## src/rtl/pulse_pkg.sv

```systemverilog
`default_nettype none
// ============================================================================
// Module : pulse_pkg
// Brief  : Shared types and elaboration helpers for the pulse stretcher.
// Rev    : 1.0 - initial release
// ============================================================================
package pulse_pkg;

  typedef enum logic [1:0] {
    ST_IDLE = 2'd0,
    ST_HIGH = 2'd1,
    ST_LOW  = 2'd2
  } state_t;

  // Down-counter must hold the larger of the two window lengths minus one.
  function automatic int cnt_width(input int high_cycles, input int low_cycles);
    int m;
    m = (high_cycles > low_cycles) ? high_cycles : low_cycles;
    return $clog2(m + 1);
  endfunction

  function automatic bit params_ok(input int high_cycles, input int low_cycles,
                                   input int pend_w);
    return (high_cycles >= 1) && (low_cycles >= 1) && (pend_w >= 1);
  endfunction

endpackage
`default_nettype wire

```

## src/rtl/sat_counter.sv

```systemverilog
`default_nettype none
// ============================================================================
// Module : sat_counter
// Brief  : Saturating up/down counter; inc at full is dropped and flagged.
// Rev    : 1.0 - initial release
// ============================================================================
module sat_counter #(
  parameter int W = 3
) (
  input  logic         clk,
  input  logic         async_nreset,
  input  logic         inc_i,
  input  logic         dec_i,
  output logic [W-1:0] count_o,
  output logic         zero_o,
  output logic         full_o,
  output logic         drop_o
);

  logic [W-1:0] count_q;
  logic [W-1:0] count_d;

  assign zero_o  = (count_q == '0);
  assign full_o  = (count_q == '1);
  assign count_o = count_q;
  // Simultaneous inc and dec cancel, so only a lone inc can overflow.
  assign drop_o  = inc_i && !dec_i && full_o;

  always_comb begin
    count_d = count_q;
    if (inc_i && !dec_i && !full_o) begin
      count_d = count_q + W'(1);
    end else if (dec_i && !inc_i && !zero_o) begin
      count_d = count_q - W'(1);
    end
  end

  always_ff @(posedge clk or negedge async_nreset) begin
    if (!async_nreset) begin
      count_q <= '0;
    end else begin
      count_q <= count_d;
    end
  end

endmodule
`default_nettype wire

```

## src/rtl/pulse_stretcher.sv

```systemverilog
`default_nettype none
// ============================================================================
// Module : pulse_stretcher
// Brief  : Turns strobes into fixed-width high pulses with a guaranteed low gap.
// Rev    : 1.0 - initial release
// ============================================================================
module pulse_stretcher
  import pulse_pkg::*;
#(
  parameter int HIGH_CYCLES = 4,
  parameter int LOW_CYCLES  = 2,
  parameter int PEND_W      = 3
) (
  input  logic clk,
  input  logic async_nreset,
  input  logic pulse_in,
  output logic out,
  output logic busy,
  output logic overflow
);

  localparam int CNT_W = cnt_width(HIGH_CYCLES, LOW_CYCLES);
  localparam logic [CNT_W-1:0] C_HIGH_LOAD = CNT_W'(HIGH_CYCLES - 1);
  localparam logic [CNT_W-1:0] C_LOW_LOAD  = CNT_W'(LOW_CYCLES - 1);

  generate
    if (!params_ok(HIGH_CYCLES, LOW_CYCLES, PEND_W)) begin : g_param_check
      $error("pulse_stretcher: HIGH_CYCLES, LOW_CYCLES and PEND_W must all be >= 1");
    end
  endgenerate

  state_t           state_q, state_d;
  logic [CNT_W-1:0] cnt_q, cnt_d;
  logic             overflow_q;

  logic              w_low_exit;
  logic              w_pend_inc;
  logic              w_pend_dec;
  logic              w_pend_zero;
  logic              w_pend_full;
  logic              w_pend_drop;
  logic [PEND_W-1:0] w_pend_count;
  logic              w_unused;

  assign w_low_exit = (state_q == ST_LOW) && (cnt_q == '0);

  // A strobe on the LOW exit cycle with nothing queued starts the next window
  // directly and never touches the pending counter.
  assign w_pend_inc = pulse_in && (state_q != ST_IDLE) && !(w_low_exit && w_pend_zero);
  assign w_pend_dec = w_low_exit && !w_pend_zero;

  sat_counter #(
    .W (PEND_W)
  ) u_pend (
    .clk          (clk),
    .async_nreset (async_nreset),
    .inc_i        (w_pend_inc),
    .dec_i        (w_pend_dec),
    .count_o      (w_pend_count),
    .zero_o       (w_pend_zero),
    .full_o       (w_pend_full),
    .drop_o       (w_pend_drop)
  );

  assign w_unused = ^{w_pend_count, w_pend_full};

  always_comb begin
    state_d = state_q;
    cnt_d   = cnt_q;
    case (state_q)
      ST_IDLE: begin
        if (pulse_in) begin
          state_d = ST_HIGH;
          cnt_d   = C_HIGH_LOAD;
        end
      end
      ST_HIGH: begin
        if (cnt_q == '0) begin
          state_d = ST_LOW;
          cnt_d   = C_LOW_LOAD;
        end else begin
          cnt_d = cnt_q - CNT_W'(1);
        end
      end
      ST_LOW: begin
        if (cnt_q == '0) begin
          if (pulse_in || !w_pend_zero) begin
            state_d = ST_HIGH;
            cnt_d   = C_HIGH_LOAD;
          end else begin
            state_d = ST_IDLE;
            cnt_d   = '0;
          end
        end else begin
          cnt_d = cnt_q - CNT_W'(1);
        end
      end
      default: begin
        state_d = ST_IDLE;
        cnt_d   = '0;
      end
    endcase
  end

  always_ff @(posedge clk or negedge async_nreset) begin
    if (!async_nreset) begin
      state_q    <= ST_IDLE;
      cnt_q      <= '0;
      overflow_q <= 1'b0;
    end else begin
      state_q    <= state_d;
      cnt_q      <= cnt_d;
      overflow_q <= w_pend_drop;
    end
  end

  assign out      = (state_q == ST_HIGH);
  assign busy     = (state_q != ST_IDLE);
  assign overflow = overflow_q;

endmodule
`default_nettype wire

```

## config.mk

```make
export PLATFORM = asap7
export DESIGN_NAME = pulse_stretcher
export DESIGN_NICKNAME = d
export VERILOG_FILES = /design/src/rtl/pulse_pkg.sv /design/src/rtl/sat_counter.sv /design/src/rtl/pulse_stretcher.sv
export SDC_FILE = /design/constraint.sdc
export NUM_CORES = 1
export LEC_CHECK = 0
export BUFFER_PORTS_ARGS = -buffer_cell BUFx2_ASAP7_75t_R
export CELL_PAD_IN_SITES_DETAIL_PLACEMENT = 1
export CELL_PAD_IN_SITES_GLOBAL_PLACEMENT = 2
export CORE_ASPECT_RATIO = 0.8
export CORE_MARGIN = 1
export CORE_UTILIZATION = 41
export CORNER = TC
export DETAILED_ROUTE_END_ITERATION = 16
export PLACE_DENSITY_LB_ADDON = 0.1
export SYNTH_ARGS = -nofsm -noshare
export SYNTH_HDL_FRONTEND = slang
export SYNTH_HIERARCHICAL = 1
export SYNTH_MINIMUM_KEEP_SIZE = 0
export SYNTH_SLANG_ARGS = --single-unit
```

## constraint.sdc

```tcl
# times in ps, capacitances in fF
create_clock -name clk -period 500 [get_ports clk]
set_clock_uncertainty 5 [all_clocks]
set_input_delay 50 -clock clk [delete_from_list [all_inputs] [get_ports clk]]
set_output_delay 50 -clock clk [all_outputs]
set_load 2 [all_outputs]
```

==> results_tabular.tex, run 1 <==
\begin{tabular}{lr}
\hline
Metric & Value \\
\hline
\multicolumn{2}{l}{\textbf{Yosys}} \\
Yosys reg bits & 9 \\
Area of the mapped netlist & about 9.3 µm² \\
Average size of a mapped cell & 0.1292 µm² \\
Unique masters post-synth & 27 \\
Count of synthesis-stage warnings from yosys & 33 \\
Proportion of synthesized chip area in sequential cells & 0.3668 \\
Post-Synthesis Cells & between 70 and 80 \\
\multicolumn{2}{l}{\textbf{Cells and area}} \\
Number of diodes added for antenna fixing & 0 \\
Fraction of final layout cells sized beyond drive strength 1 & 0.3256 \\
Layout-stage area growth over the synthesis result & 17.24\% \\
Final Instance Count excl. Fillers & 116 \\
Leading cell types in the layout, fill and taps excluded & BUFx2\_ASAP7\_75t\_R, DFFASRHQNx1\_ASAP7\_75t\_R, TIEHIx1\_ASAP7\_75t\_R \\
Final-stage net count & 90 \\
\multicolumn{2}{l}{\textbf{STA}} \\
RSZ-0062 raised after global routing & no \\
Final setup violation count & 0 \\
Slew at the pin closest to its max-slew limit & 89.79 ps \\
Hold Worst Slack & 14.44 ps \\
Total Neg Setup Slack & 0 ps \\
Hold violation count in the final report & 0 \\
Worst max-slew margin expressed relative to the limit & 0.7194 \\
Fmax achieved & 3.033 GHz \\
Final critical delay including setup and external delays & 329.7 ps \\
Final number of max-transition violations & 0 \\
Final critical-path share of the clock period & 0.6594 \\
\multicolumn{2}{l}{\textbf{Drt}} \\
Post-detailed-route DRC marker count & 0 \\
Vias per cell & 5.741 \\
Routed WL & 159 µm \\
Routed wirelength normalized by instance count & 1.371 µm \\
WL M4 & 14 µm \\
M3 routed WL & 67 µm \\
Total via count in the routed design & around 670 \\
DR pass1 iterations & 2 \\
Final ANT Viol Nets & 0 \\
Violation count after the first detailed-route iteration & 2 \\
M2 layer wirelength in the final routing & 71 µm \\
\multicolumn{2}{l}{\textbf{Setup path}} \\
CP top delay family & simple AND/OR/NAND/NOR gates \\
Number of cells on the critical path & 7 \\
R2R setup slack & 170 ps \\
Worst path most repeated cell & INVx1\_ASAP7\_75t\_R \\
Worst reg2reg path startpoint & state\_q[0] \\
Combined buffer and inverter count along the critical path & 2 \\
Depth of the worst register-to-register path & 7 \\
CP Max Fanout & 8 \\
Worst endpoint required time & 517 ps \\
Crit path kind & reg -> reg \\
Worst r2r dst & u\_pend/count\_o[0] \\
Chain of cells forming the critical path & INVx1 > OR3x1 > OA211x2 > INVx1 > AND3x1 > OR2x2 > AO221x1 \\
Category of the worst setup path capture point & flip-flop \\
Worst endpoint data arrival time & about 350 ps \\
Critical Path Slowest Stage Cell & DFFASRHQNx1\_ASAP7\_75t\_R \\
Kind of launch point of the worst setup path & flip-flop \\
Crit-path max cell delay & 90 ps \\
\multicolumn{2}{l}{\textbf{Min path}} \\
Path category of the worst min-delay check & in -> async \\
\multicolumn{2}{l}{\textbf{Clocking}} \\
Maximum level of the CTS H-tree & 1 \\
Clock buffers created by TritonCTS & 3 \\
Buffer type at the clock tree root & BUFx2\_ASAP7\_75t\_R \\
Number of clock sinks & 9 \\
CTS tree & built \\
Maximum number of buffers from clock root to sink & 2 \\
Clk slew on worst S/H paths & just over 20 ps \\
Setup Fix Bufs, Post-CTS & 0 \\
Worst-skew pair later-pin latency & 39 ps \\
\multicolumn{2}{l}{\textbf{Global routing}} \\
Pin count of the biggest net entering global routing & 10 \\
Gr usage total & 0.05170 \\
Wire length of the first global-routing pass & 283 µm \\
Via count of the first global-routing pass & 620 \\
GR Overflow Total & 0 \\
\multicolumn{2}{l}{\textbf{Placement}} \\
Weighted congestion reported at the end of routability-driven placement & 0.4688 \\
Dpl hpwl & 129.1 µm \\
Cells after DPL & 111 \\
\# port buffers & 5 \\
\multicolumn{2}{l}{\textbf{Floorplan}} \\
Top Ports & 6 \\
Die Height & 6.260 µm \\
Die area & $\sim$46 µm² \\
Standard cell core area & 21.43 µm² \\
Overall die width & 7.325 µm \\
\# rows & 15 \\
Initial Utilization & 0.4340 \\
\multicolumn{2}{l}{\textbf{Flow run}} \\
Number of max-cap violations & 0 \\
\multicolumn{2}{l}{\textbf{Pwr}} \\
Max IR drop VDD & 0.003268 V \\
Leakage power of the design & 0.006956 µW \\
Pwr Density & 12610 nW/µm² \\
Post-layout total power & 137.5 µW \\
\multicolumn{2}{l}{\textbf{Outcome}} \\
Run status & finished clean \\
\hline
\end{tabular}
[stage by stage]
| stage | cell area [µm²] | setup slack [ps] | utilization |
|---|---|---|---|
| 6_report | 10.91 | 170.3 | 0.5088 |
| 5_1_grt | 10.91 | 160.7 | 0.5088 |
| 4_1_cts | 10.91 | 171.2 | 0.5088 |
| 3_5_place_dp | 10.41 | 170.9 | 0.4857 |
| 3_3_place_gp | 10.41 | 176.7 | 0.4857 |
| 2_1_floorplan | 9.608 | 204.0 | - |
[timing repair]
action	4_1_cts	5_1_grt
hold buffers	1	0
endpoints found under the hold margin	6	0
gates resized for setup	0	0
[worst reg2reg max path, stage delays in order, from the launching register on]
cell,delay [ps]
DFFASRHQNx1_ASAP7_75t_R,90
INVx1_ASAP7_75t_R,31
OR3x1_ASAP7_75t_R,42
OA211x2_ASAP7_75t_R,42
INVx1_ASAP7_75t_R,20
AND3x1_ASAP7_75t_R,36
OR2x2_ASAP7_75t_R,24
AO221x1_ASAP7_75t_R,24
[how the worst max path moves through the flow]
stage | start | to | slack [ps]
after floorplan | cnt_q[0] | u_pend/count_o[0] | 204
after global placement | state_q[0] | u_pend/count_o[1] | 177
after detailed placement | state_q[0] | u_pend/count_o[0] | 171
after CTS | state_q[0] | u_pend/count_o[0] | 171
after global routing | state_q[0] | u_pend/count_o[0] | 161
final | state_q[0] | u_pend/count_o[0] | 170
[registers in the layout, summed over array words and instances, names as in the netlist]
name / cells
cnt_q: 3
overflow: 1
state_q: 2
u_pend/count_o: 3
[where the power goes]
part           switching (µW)  internal (µW)  total (µW)
registers                17.6           30.3        47.8
clock network            8.03           14.5        22.5
logic                    33.5           33.6        67.2
[layer usage]
layer	global-route usage	part of all wire	vias up
M7	0	0	-
M6	0	0	0
M5	0.02412	0.031	0
M4	0.01608	0.088	6
M3	0.08208	0.42	37
M2	0.1345	0.45	365
M1	-	-	258
[cell families after synthesis]
kind of cell	Yosys count	synth area share
other	2	0.009404
adders and majority gates	1	0.01411
and+or+nand+nor	30	0.3119
DFF	9	0.3668
buffers and inverters	15	0.1144
AOI/OAI and AO/OA	15	0.1834
[synthesized netlist by cell type, drive strengths merged]
cell,count,area share
OR3,5,0.049
AND4,2,0.022
BUF,3,0.047
DFFASRHQN,9,0.37
INV,12,0.067
AO221,1,0.016
OR2,3,0.028
AO21,4,0.038
NAND2,7,0.078
AND2,2,0.019
NOR2,3,0.028
AOI211,1,0.019
OA211,3,0.038
NAND3,1,0.017
OAI21,3,0.038
OA21,1,0.011
AND5,1,0.013
AOI21,2,0.025
MAJ,1,0.014
TIEHI,2,0.0094
AND3,6,0.058
[final cells by class]
type,instances,area (µm²)
Inverter,12,0.6269
Timing Repair Buffer,6,0.4374
Fill cell,166,10.53
Multi-Input combinational cell,46,4.739
Tap cell,30,0.8748
Clock buffer,4,0.4228
Tie cell,9,0.3937
Sequential cell,9,3.412
Power figures use the tool's default switching activity.
==> inputs of run 2 (changes only) <==
Settings changed: ABC_AREA from default to 1, CORE_UTILIZATION 41 to 35.
Clock period 500 ps to 290 ps, I/O delays scaled along.
==> results_tabular.tex, run 2 <==
\begin{tabular}{lr}
\hline
Metric & Value \\
\hline
\multicolumn{2}{l}{\textbf{STA}} \\
RSZ-0062 raised after global routing & no \\
Minimum setup slack in the final design & 12.02 ps \\
Worst max-slew margin expressed relative to the limit & 0.8281 \\
Final number of max-transition violations & 0 \\
Slew at the pin closest to its max-slew limit & 55.02 ps \\
Hold Worst Slack & 11.52 ps \\
Total Neg Setup Slack & 0 ps \\
Final critical delay including setup and external delays & between 200 and 300 ps \\
Hold violation count in the final report & 0 \\
Fmax achieved & 3.597 GHz \\
Final critical-path share of the clock period & 0.9585 \\
Final setup violation count & 0 \\
\multicolumn{2}{l}{\textbf{Setup path}} \\
Number of cells on the critical path & 8 \\
Crit-path max cell delay & 75 ps \\
CP top delay family & simple AND/OR/NAND/NOR gates \\
Worst endpoint required time & 307 ps \\
Combined buffer and inverter count along the critical path & 2 \\
Crit path kind & reg -> reg \\
R2R setup slack & 12 ps \\
Critical Path Slowest Stage Cell & DFFASRHQNx1\_ASAP7\_75t\_R \\
Worst endpoint data arrival time & 295 ps \\
Category of the worst setup path capture point & flip-flop \\
Chain of cells forming the critical path & NAND3x2 > NOR2x1 > AOI211x1 > INVx2 > NOR2x2 > INVx1 > OR4x2 > NAND2x1 \\
Kind of launch point of the worst setup path & flip-flop \\
Worst reg2reg path startpoint & cnt\_q[2] \\
CP Max Fanout & 3 \\
Depth of the worst register-to-register path & 8 \\
Worst r2r dst & u\_pend/count\_o[2] \\
\multicolumn{2}{l}{\textbf{Floorplan}} \\
Die Height & approximately 7 µm \\
Initial Utilization & 0.3747 \\
\# rows & 17 \\
Overall die width & around 8.1 µm \\
Standard cell core area & 27.51 µm² \\
Die area & 55.29 µm² \\
Top Ports & 6 \\
\multicolumn{2}{l}{\textbf{Yosys}} \\
Post-Synthesis Cells & 75 \\
Area of the mapped netlist & 10.31 µm² \\
Biggest area contributors in the synthesized netlist & DFFASRHQNx1\_ASAP7\_75t\_R, NAND2x1\_ASAP7\_75t\_R, NOR2x1\_ASAP7\_75t\_R, OAI21x1\_ASAP7\_75t\_R, NAND2x2\_ASAP7\_75t\_R \\
Xor and xnor fraction of the mapped netlist area & 0.06506 \\
Proportion of synthesized chip area in sequential cells & 0.3310 \\
Compound-gate portion of the synthesized area & 0.1754 \\
Yosys reg bits & 9 \\
Cell type with the highest aggregate area in the netlist & DFFASRHQNx1\_ASAP7\_75t\_R \\
Portion of synthesized cell area occupied by the leading cell type & 0.3310 \\
Basic-gate share of the synthesized area counting and, or, nand and nor cells & 0.3225 \\
Most frequent cell after synthesis & INVx1\_ASAP7\_75t\_R \\
Combinational family with the most area after synthesis & simple AND/OR/NAND/NOR gates \\
Leading cell types by count after synthesis & INVx1\_ASAP7\_75t\_R, DFFASRHQNx1\_ASAP7\_75t\_R, NAND2x1\_ASAP7\_75t\_R, NOR2x1\_ASAP7\_75t\_R, OAI21x1\_ASAP7\_75t\_R \\
Average size of a mapped cell & 0.1374 µm² \\
Share of flip-flops with an asynchronous set or reset after synthesis & 1.000 \\
Count of synthesis-stage warnings from yosys & 33 \\
Leading register cell type out of synthesis & DFFASRHQNx1\_ASAP7\_75t\_R \\
Unique masters post-synth & 25 \\
Synthesized-area fraction occupied by adder cells & 0 \\
\multicolumn{2}{l}{\textbf{Flow run}} \\
Number of max-cap violations & 0 \\
\multicolumn{2}{l}{\textbf{Drt}} \\
Routed wirelength normalized by instance count & 1.178 µm \\
Total via count in the routed design & 630 \\
Routed WL & 159 µm \\
Vias per cell & 4.667 \\
Post-detailed-route DRC marker count & 0 \\
Final ANT Viol Nets & 0 \\
DR pass1 iterations & 3 \\
Violation count after the first detailed-route iteration & 10 \\
\multicolumn{2}{l}{\textbf{Cells and area}} \\
Multi-input gate area & 5.803 µm² \\
Leading cell types in the layout, fill and taps excluded & BUFx2\_ASAP7\_75t\_R, INVx1\_ASAP7\_75t\_R, DFFASRHQNx1\_ASAP7\_75t\_R, TIEHIx1\_ASAP7\_75t\_R, BUFx3\_ASAP7\_75t\_R \\
Layout-stage area growth over the synthesis result & 26.59\% \\
Filler instances & approximately 190 \\
Fraction of final layout cells sized beyond drive strength 1 & 0.4158 \\
Seq. cell area & about 3.4 µm² \\
Number of diodes added for antenna fixing & 0 \\
Final-stage net count & 105 \\
Final standard cell area without fillers & 13.05 µm² \\
Final Instance Count excl. Fillers & around 140 \\
Most common library cell in the layout ignoring fill and taps & BUFx2\_ASAP7\_75t\_R \\
\multicolumn{2}{l}{\textbf{Placement}} \\
Weighted congestion reported at the end of routability-driven placement & 0.4724 \\
Post-DP Area & 12.52 µm² \\
\# port buffers & 5 \\
Dpl ws & 6.658 ps \\
Dpl hpwl & 141.3 µm \\
Cells after DPL & 128 \\
\multicolumn{2}{l}{\textbf{Clocking}} \\
Clock buffers created by TritonCTS & 3 \\
CTS tree & built \\
Worst-skew pair later-pin latency & 39 ps \\
Number of clock sinks & 9 \\
Maximum number of buffers from clock root to sink & 2 \\
Clk slew on worst S/H paths & 19 ps \\
Maximum level of the CTS H-tree & 1 \\
Buffer type at the clock tree root & BUFx2\_ASAP7\_75t\_R \\
CTS-repair resized insts & 0 \\
\multicolumn{2}{l}{\textbf{Outcome}} \\
Run status & finished clean \\
\multicolumn{2}{l}{\textbf{Pwr}} \\
Pwr Density & 25670 nW/µm² \\
Max IR drop VDD & between 0.003 and 0.004 V \\
Leakage power of the design & between 0.008 and 0.009 µW \\
\multicolumn{2}{l}{\textbf{Global routing}} \\
Wire length of the first global-routing pass & 272 µm \\
Pin count of the biggest net entering global routing & 10 \\
GR Overflow Total & 0 \\
Via count of the first global-routing pass & 622 \\
Gr usage total & 0.03969 \\
\multicolumn{2}{l}{\textbf{Min path}} \\
Path category of the worst min-delay check & in -> async \\
\hline
\end{tabular}
[run 2: area by class of cell]
type / instances / area share
tie cells: 9 / 0.03017
well taps: 34 / 0.07598
inverters: 16 / 0.06592
flip-flops and latches: 9 / 0.2615
multi-input cells: 47 / 0.4447
repair buffers: 16 / 0.09944
clock buffers: 4 / 0.02235
[run 2: logic make-up after synthesis]
kind of cell           count (synthesis)
XOR/XNOR                               4
flip-flops                             9
other                                  2
AND/OR/NAND/NOR                       29
AO/OA/AOI/OAI                         14
buffers and inverters                 17
[run 2: per-stage QoR]
step,power (µW),util
after floorplan,266.6,-
after detailed placement,308.5,0.4552
after CTS,336.6,0.4711
after global routing,348.9,0.4743
final,334.9,0.4743
after global placement,307.4,0.4552
[run 2: power by group]
part           internal, µW  total [µW]  switching, µW
logic                   104         235            131
clock network          13.9        26.9           13.0
registers              58.6        73.5           14.8
total                   176         335            159
[run 2: worst max path at each step]
stage | start | end | slack, ps
floorplan | cnt_q[0] | u_pend/count_o[0] | -3
global placement | cnt_q[1] | u_pend/count_o[2] | 12
detailed placement | cnt_q[1] | u_pend/count_o[2] | 7
CTS | cnt_q[1] | u_pend/count_o[2] | 7
global route | state_q[1] | u_pend/count_o[1] | 1
finish | cnt_q[2] | u_pend/count_o[2] | 12
[run 2: worst register-to-register path, stage by stage (launching register included)]
cell and delay [ps]:
DFFASRHQNx1_ASAP7_75t_R 75, NAND3x2_ASAP7_75t_R 30, NOR2x1_ASAP7_75t_R 21, AOI211x1_ASAP7_75t_R 28, INVx2_ASAP7_75t_R 19, NOR2x2_ASAP7_75t_R 16, INVx1_ASAP7_75t_R 14, OR4x2_ASAP7_75t_R 42
NAND2x1_ASAP7_75t_R 13
[run 2: timing repair]
| action | in CTS | in global routing |
|---|---|---|
| hold buffers | 2 | 0 |
| endpoints found under the hold margin | 9 | 0 |
| setup buffers | 0 | 1 |
| endpoints found under the setup margin | 0 | 2 |
[run 2: metal layers]
metal	GRT usage	share of wire	vias to the layer above	wire length [µm]
M1	-	-	267	-
M6	0	0	0	0
M3	0.06682	0.44	17	70
M5	0.02095	0.044	0	7
M4	0.01467	0.044	6	7
M7	0	0	-	0
M2	0.09435	0.47	340	74
==> inputs of run 3 (changes only) <==
Settings changed: ABC_AREA 1 to default, CORE_UTILIZATION 35 to 34.
==> results_tabular.tex, run 3 (synthesis results as in run 1) <==
\begin{tabular}{lr}
\hline
Metric & Value \\
\hline
\multicolumn{2}{l}{\textbf{Global routing}} \\
Wire length of the first global-routing pass & around 300 µm \\
Gr usage total & 0.04699 \\
Via count of the first global-routing pass & 687 \\
GR Overflow Total & 0 \\
Pin count of the biggest net entering global routing & 10 \\
\multicolumn{2}{l}{\textbf{Floorplan}} \\
Standard cell core area & 26.52 µm² \\
Overall die width & between 7 and 8 µm \\
Initial Utilization & 0.3507 \\
Die Height & 6.678 µm \\
Top Ports & 6 \\
\# rows & 17 \\
Die area & 52.40 µm² \\
\multicolumn{2}{l}{\textbf{STA}} \\
Total Neg Setup Slack & 0 ps \\
Worst max-slew margin expressed relative to the limit & 0.8652 \\
Slew at the pin closest to its max-slew limit & about 43 ps \\
Final critical delay including setup and external delays & 281.4 ps \\
Final critical-path share of the clock period & 0.9705 \\
RSZ-0062 raised after global routing & no \\
Final setup violation count & 0 \\
Final number of max-transition violations & 0 \\
Hold violation count in the final report & 0 \\
Fmax achieved & $\sim$3.6 GHz \\
\multicolumn{2}{l}{\textbf{Drt}} \\
Routed WL & 176 µm \\
Violation count after the first detailed-route iteration & 12 \\
Routed wirelength normalized by instance count & between 1 and 1.5 µm \\
Vias per cell & 5.351 \\
Post-detailed-route DRC marker count & 0 \\
Total via count in the routed design & 701 \\
Final ANT Viol Nets & 0 \\
DR pass1 iterations & 3 \\
\multicolumn{2}{l}{\textbf{Setup path}} \\
Worst endpoint data arrival time & 298 ps \\
CP Max Fanout & 4 \\
Worst endpoint required time & 306 ps \\
Worst reg2reg path startpoint & cnt\_q[1] \\
R2R setup slack & $\sim$8.6 ps \\
Crit path kind & reg -> reg \\
Category of the worst setup path capture point & flip-flop \\
Worst r2r dst & u\_pend/count\_o[0] \\
Depth of the worst register-to-register path & 7 \\
Kind of launch point of the worst setup path & flip-flop \\
\multicolumn{2}{l}{\textbf{Pwr}} \\
Max IR drop VDD & 0.007693 V \\
Clock share of power & 0.108 \\
Leakage power of the design & around 0.0081 µW \\
Switching Share & 0.4264 \\
Fraction of power consumed by sequential logic & 0.242 \\
Net Sw Power & 106.9 µW \\
Pwr Density & 21160 nW/µm² \\
Part of the power in combinational logic & 0.650 \\
Internal portion of total power & 143.8 µW \\
\multicolumn{2}{l}{\textbf{Flow run}} \\
Number of max-cap violations & 0 \\
\multicolumn{2}{l}{\textbf{Cells and area}} \\
Layout-stage area growth over the synthesis result & 27.43\% \\
Utilization of the core after routing & 0.4469 \\
Number of diodes added for antenna fixing & 0 \\
Final-stage net count & 101 \\
Fraction of final layout cells sized beyond drive strength 1 & 0.4124 \\
Most common library cell in the layout ignoring fill and taps & BUFx2\_ASAP7\_75t\_R \\
Leading cell types in the layout, fill and taps excluded & BUFx2\_ASAP7\_75t\_R, BUFx3\_ASAP7\_75t\_R, DFFASRHQNx1\_ASAP7\_75t\_R, TIEHIx1\_ASAP7\_75t\_R, INVx1\_ASAP7\_75t\_R \\
Final standard cell area without fillers & 11.85 µm² \\
\multicolumn{2}{l}{\textbf{Clocking}} \\
Clk slew on worst S/H paths & 19 ps \\
Worst-skew pair later-pin latency & 39 ps \\
Clock buffers created by TritonCTS & 3 \\
Buffer type at the clock tree root & BUFx2\_ASAP7\_75t\_R \\
Maximum number of buffers from clock root to sink & 2 \\
Number of clock sinks & 9 \\
CTS-repair resized insts & 0 \\
CTS tree & built \\
Maximum level of the CTS H-tree & 1 \\
\multicolumn{2}{l}{\textbf{Min path}} \\
Path category of the worst min-delay check & in -> async \\
\multicolumn{2}{l}{\textbf{Outcome}} \\
Run status & finished clean \\
\multicolumn{2}{l}{\textbf{Placement}} \\
\# port buffers & 5 \\
Dpl hpwl & 142.6 µm \\
Post-DP Area & 11.33 µm² \\
Weighted congestion reported at the end of routability-driven placement & around 0.46 \\
\hline
\end{tabular}
[run 3: area by class of cell]
cell class                      count  area [µm²]
Fill cell                         185       14.67
Multi-Input combinational cell     46       4.739
Sequential cell                     9       3.412
Timing Repair Buffer               17       1.385
Tap cell                           34      0.9914
Inverter                           12      0.6415
Tie cell                            9      0.3937
Clock buffer                        4      0.2916
[run 3: layer usage]
| layer | wire [µm] | track usage | vias to the layer above |
|---|---|---|---|
| M1 | - | - | 280 |
| M2 | 82 | 0.1160 | 392 |
| M3 | 78 | 0.08291 | 23 |
| M4 | 9 | 0.01140 | 6 |
| M5 | 5 | 0.02159 | 0 |
| M6 | 0 | 0 | 0 |
| M7 | 0 | 0 | - |
[run 3: worst max-delay path: stages (launching register included)]
cell	delay, ps
DFFASRHQNx1_ASAP7_75t_R	66
NAND3x1_ASAP7_75t_R	16
OR3x1_ASAP7_75t_R	39
OA211x2_ASAP7_75t_R	42
INVx2_ASAP7_75t_R	14
AND3x1_ASAP7_75t_R	33
OR2x2_ASAP7_75t_R	24
AO221x1_ASAP7_75t_R	23
[run 3: worst max path at each step]
stage	slack, ps	cells after the start	to	from
after floorplan	1	7	u_pend/count_o[0]	cnt_q[0]
after global placement	10	7	u_pend/count_o[1]	cnt_q[2]
after detailed placement	7	7	u_pend/count_o[0]	cnt_q[1]
after CTS	3	7	u_pend/count_o[0]	cnt_q[1]
after global routing	2	7	u_pend/count_o[0]	cnt_q[1]
final	9	7	u_pend/count_o[0]	cnt_q[1]
[run 3: what timing repair did]
action	4_1_cts	5_1_grt
setup buffers	0	1
hold endpoints to repair	9	0
endpoints found under the setup margin	0	2
hold buffers	2	0
[run 3: power groups by stage]
| stage | sequential (µW) | clock [µW] | combinational [µW] |
|---|---|---|---|
| 6_report | 60.7 | 27.1 | 163 |
| 5_1_grt | 61.5 | 28.4 | 172 |
| 4_1_cts | 60.7 | 27.4 | 161 |
| 3_5_place_dp | 61.5 | 0 | 160 |
| 3_3_place_gp | 61.2 | 0 | 161 |
| 2_1_floorplan | 67.5 | 0 | 127 |
[run 3: per-stage QoR]
step	cells	total power (µW)	hold slack [ps]	setup WS, ps
2_1_floorplan	79	194.4	2.837	1.091
4_1_cts	130	249.1	11.17	3.150
6_report	131	250.8	11.00	8.565
3_5_place_dp	124	221.7	26.67	6.670
5_1_grt	131	261.9	11.29	2.047
3_3_place_gp	124	222.2	26.28	10.00
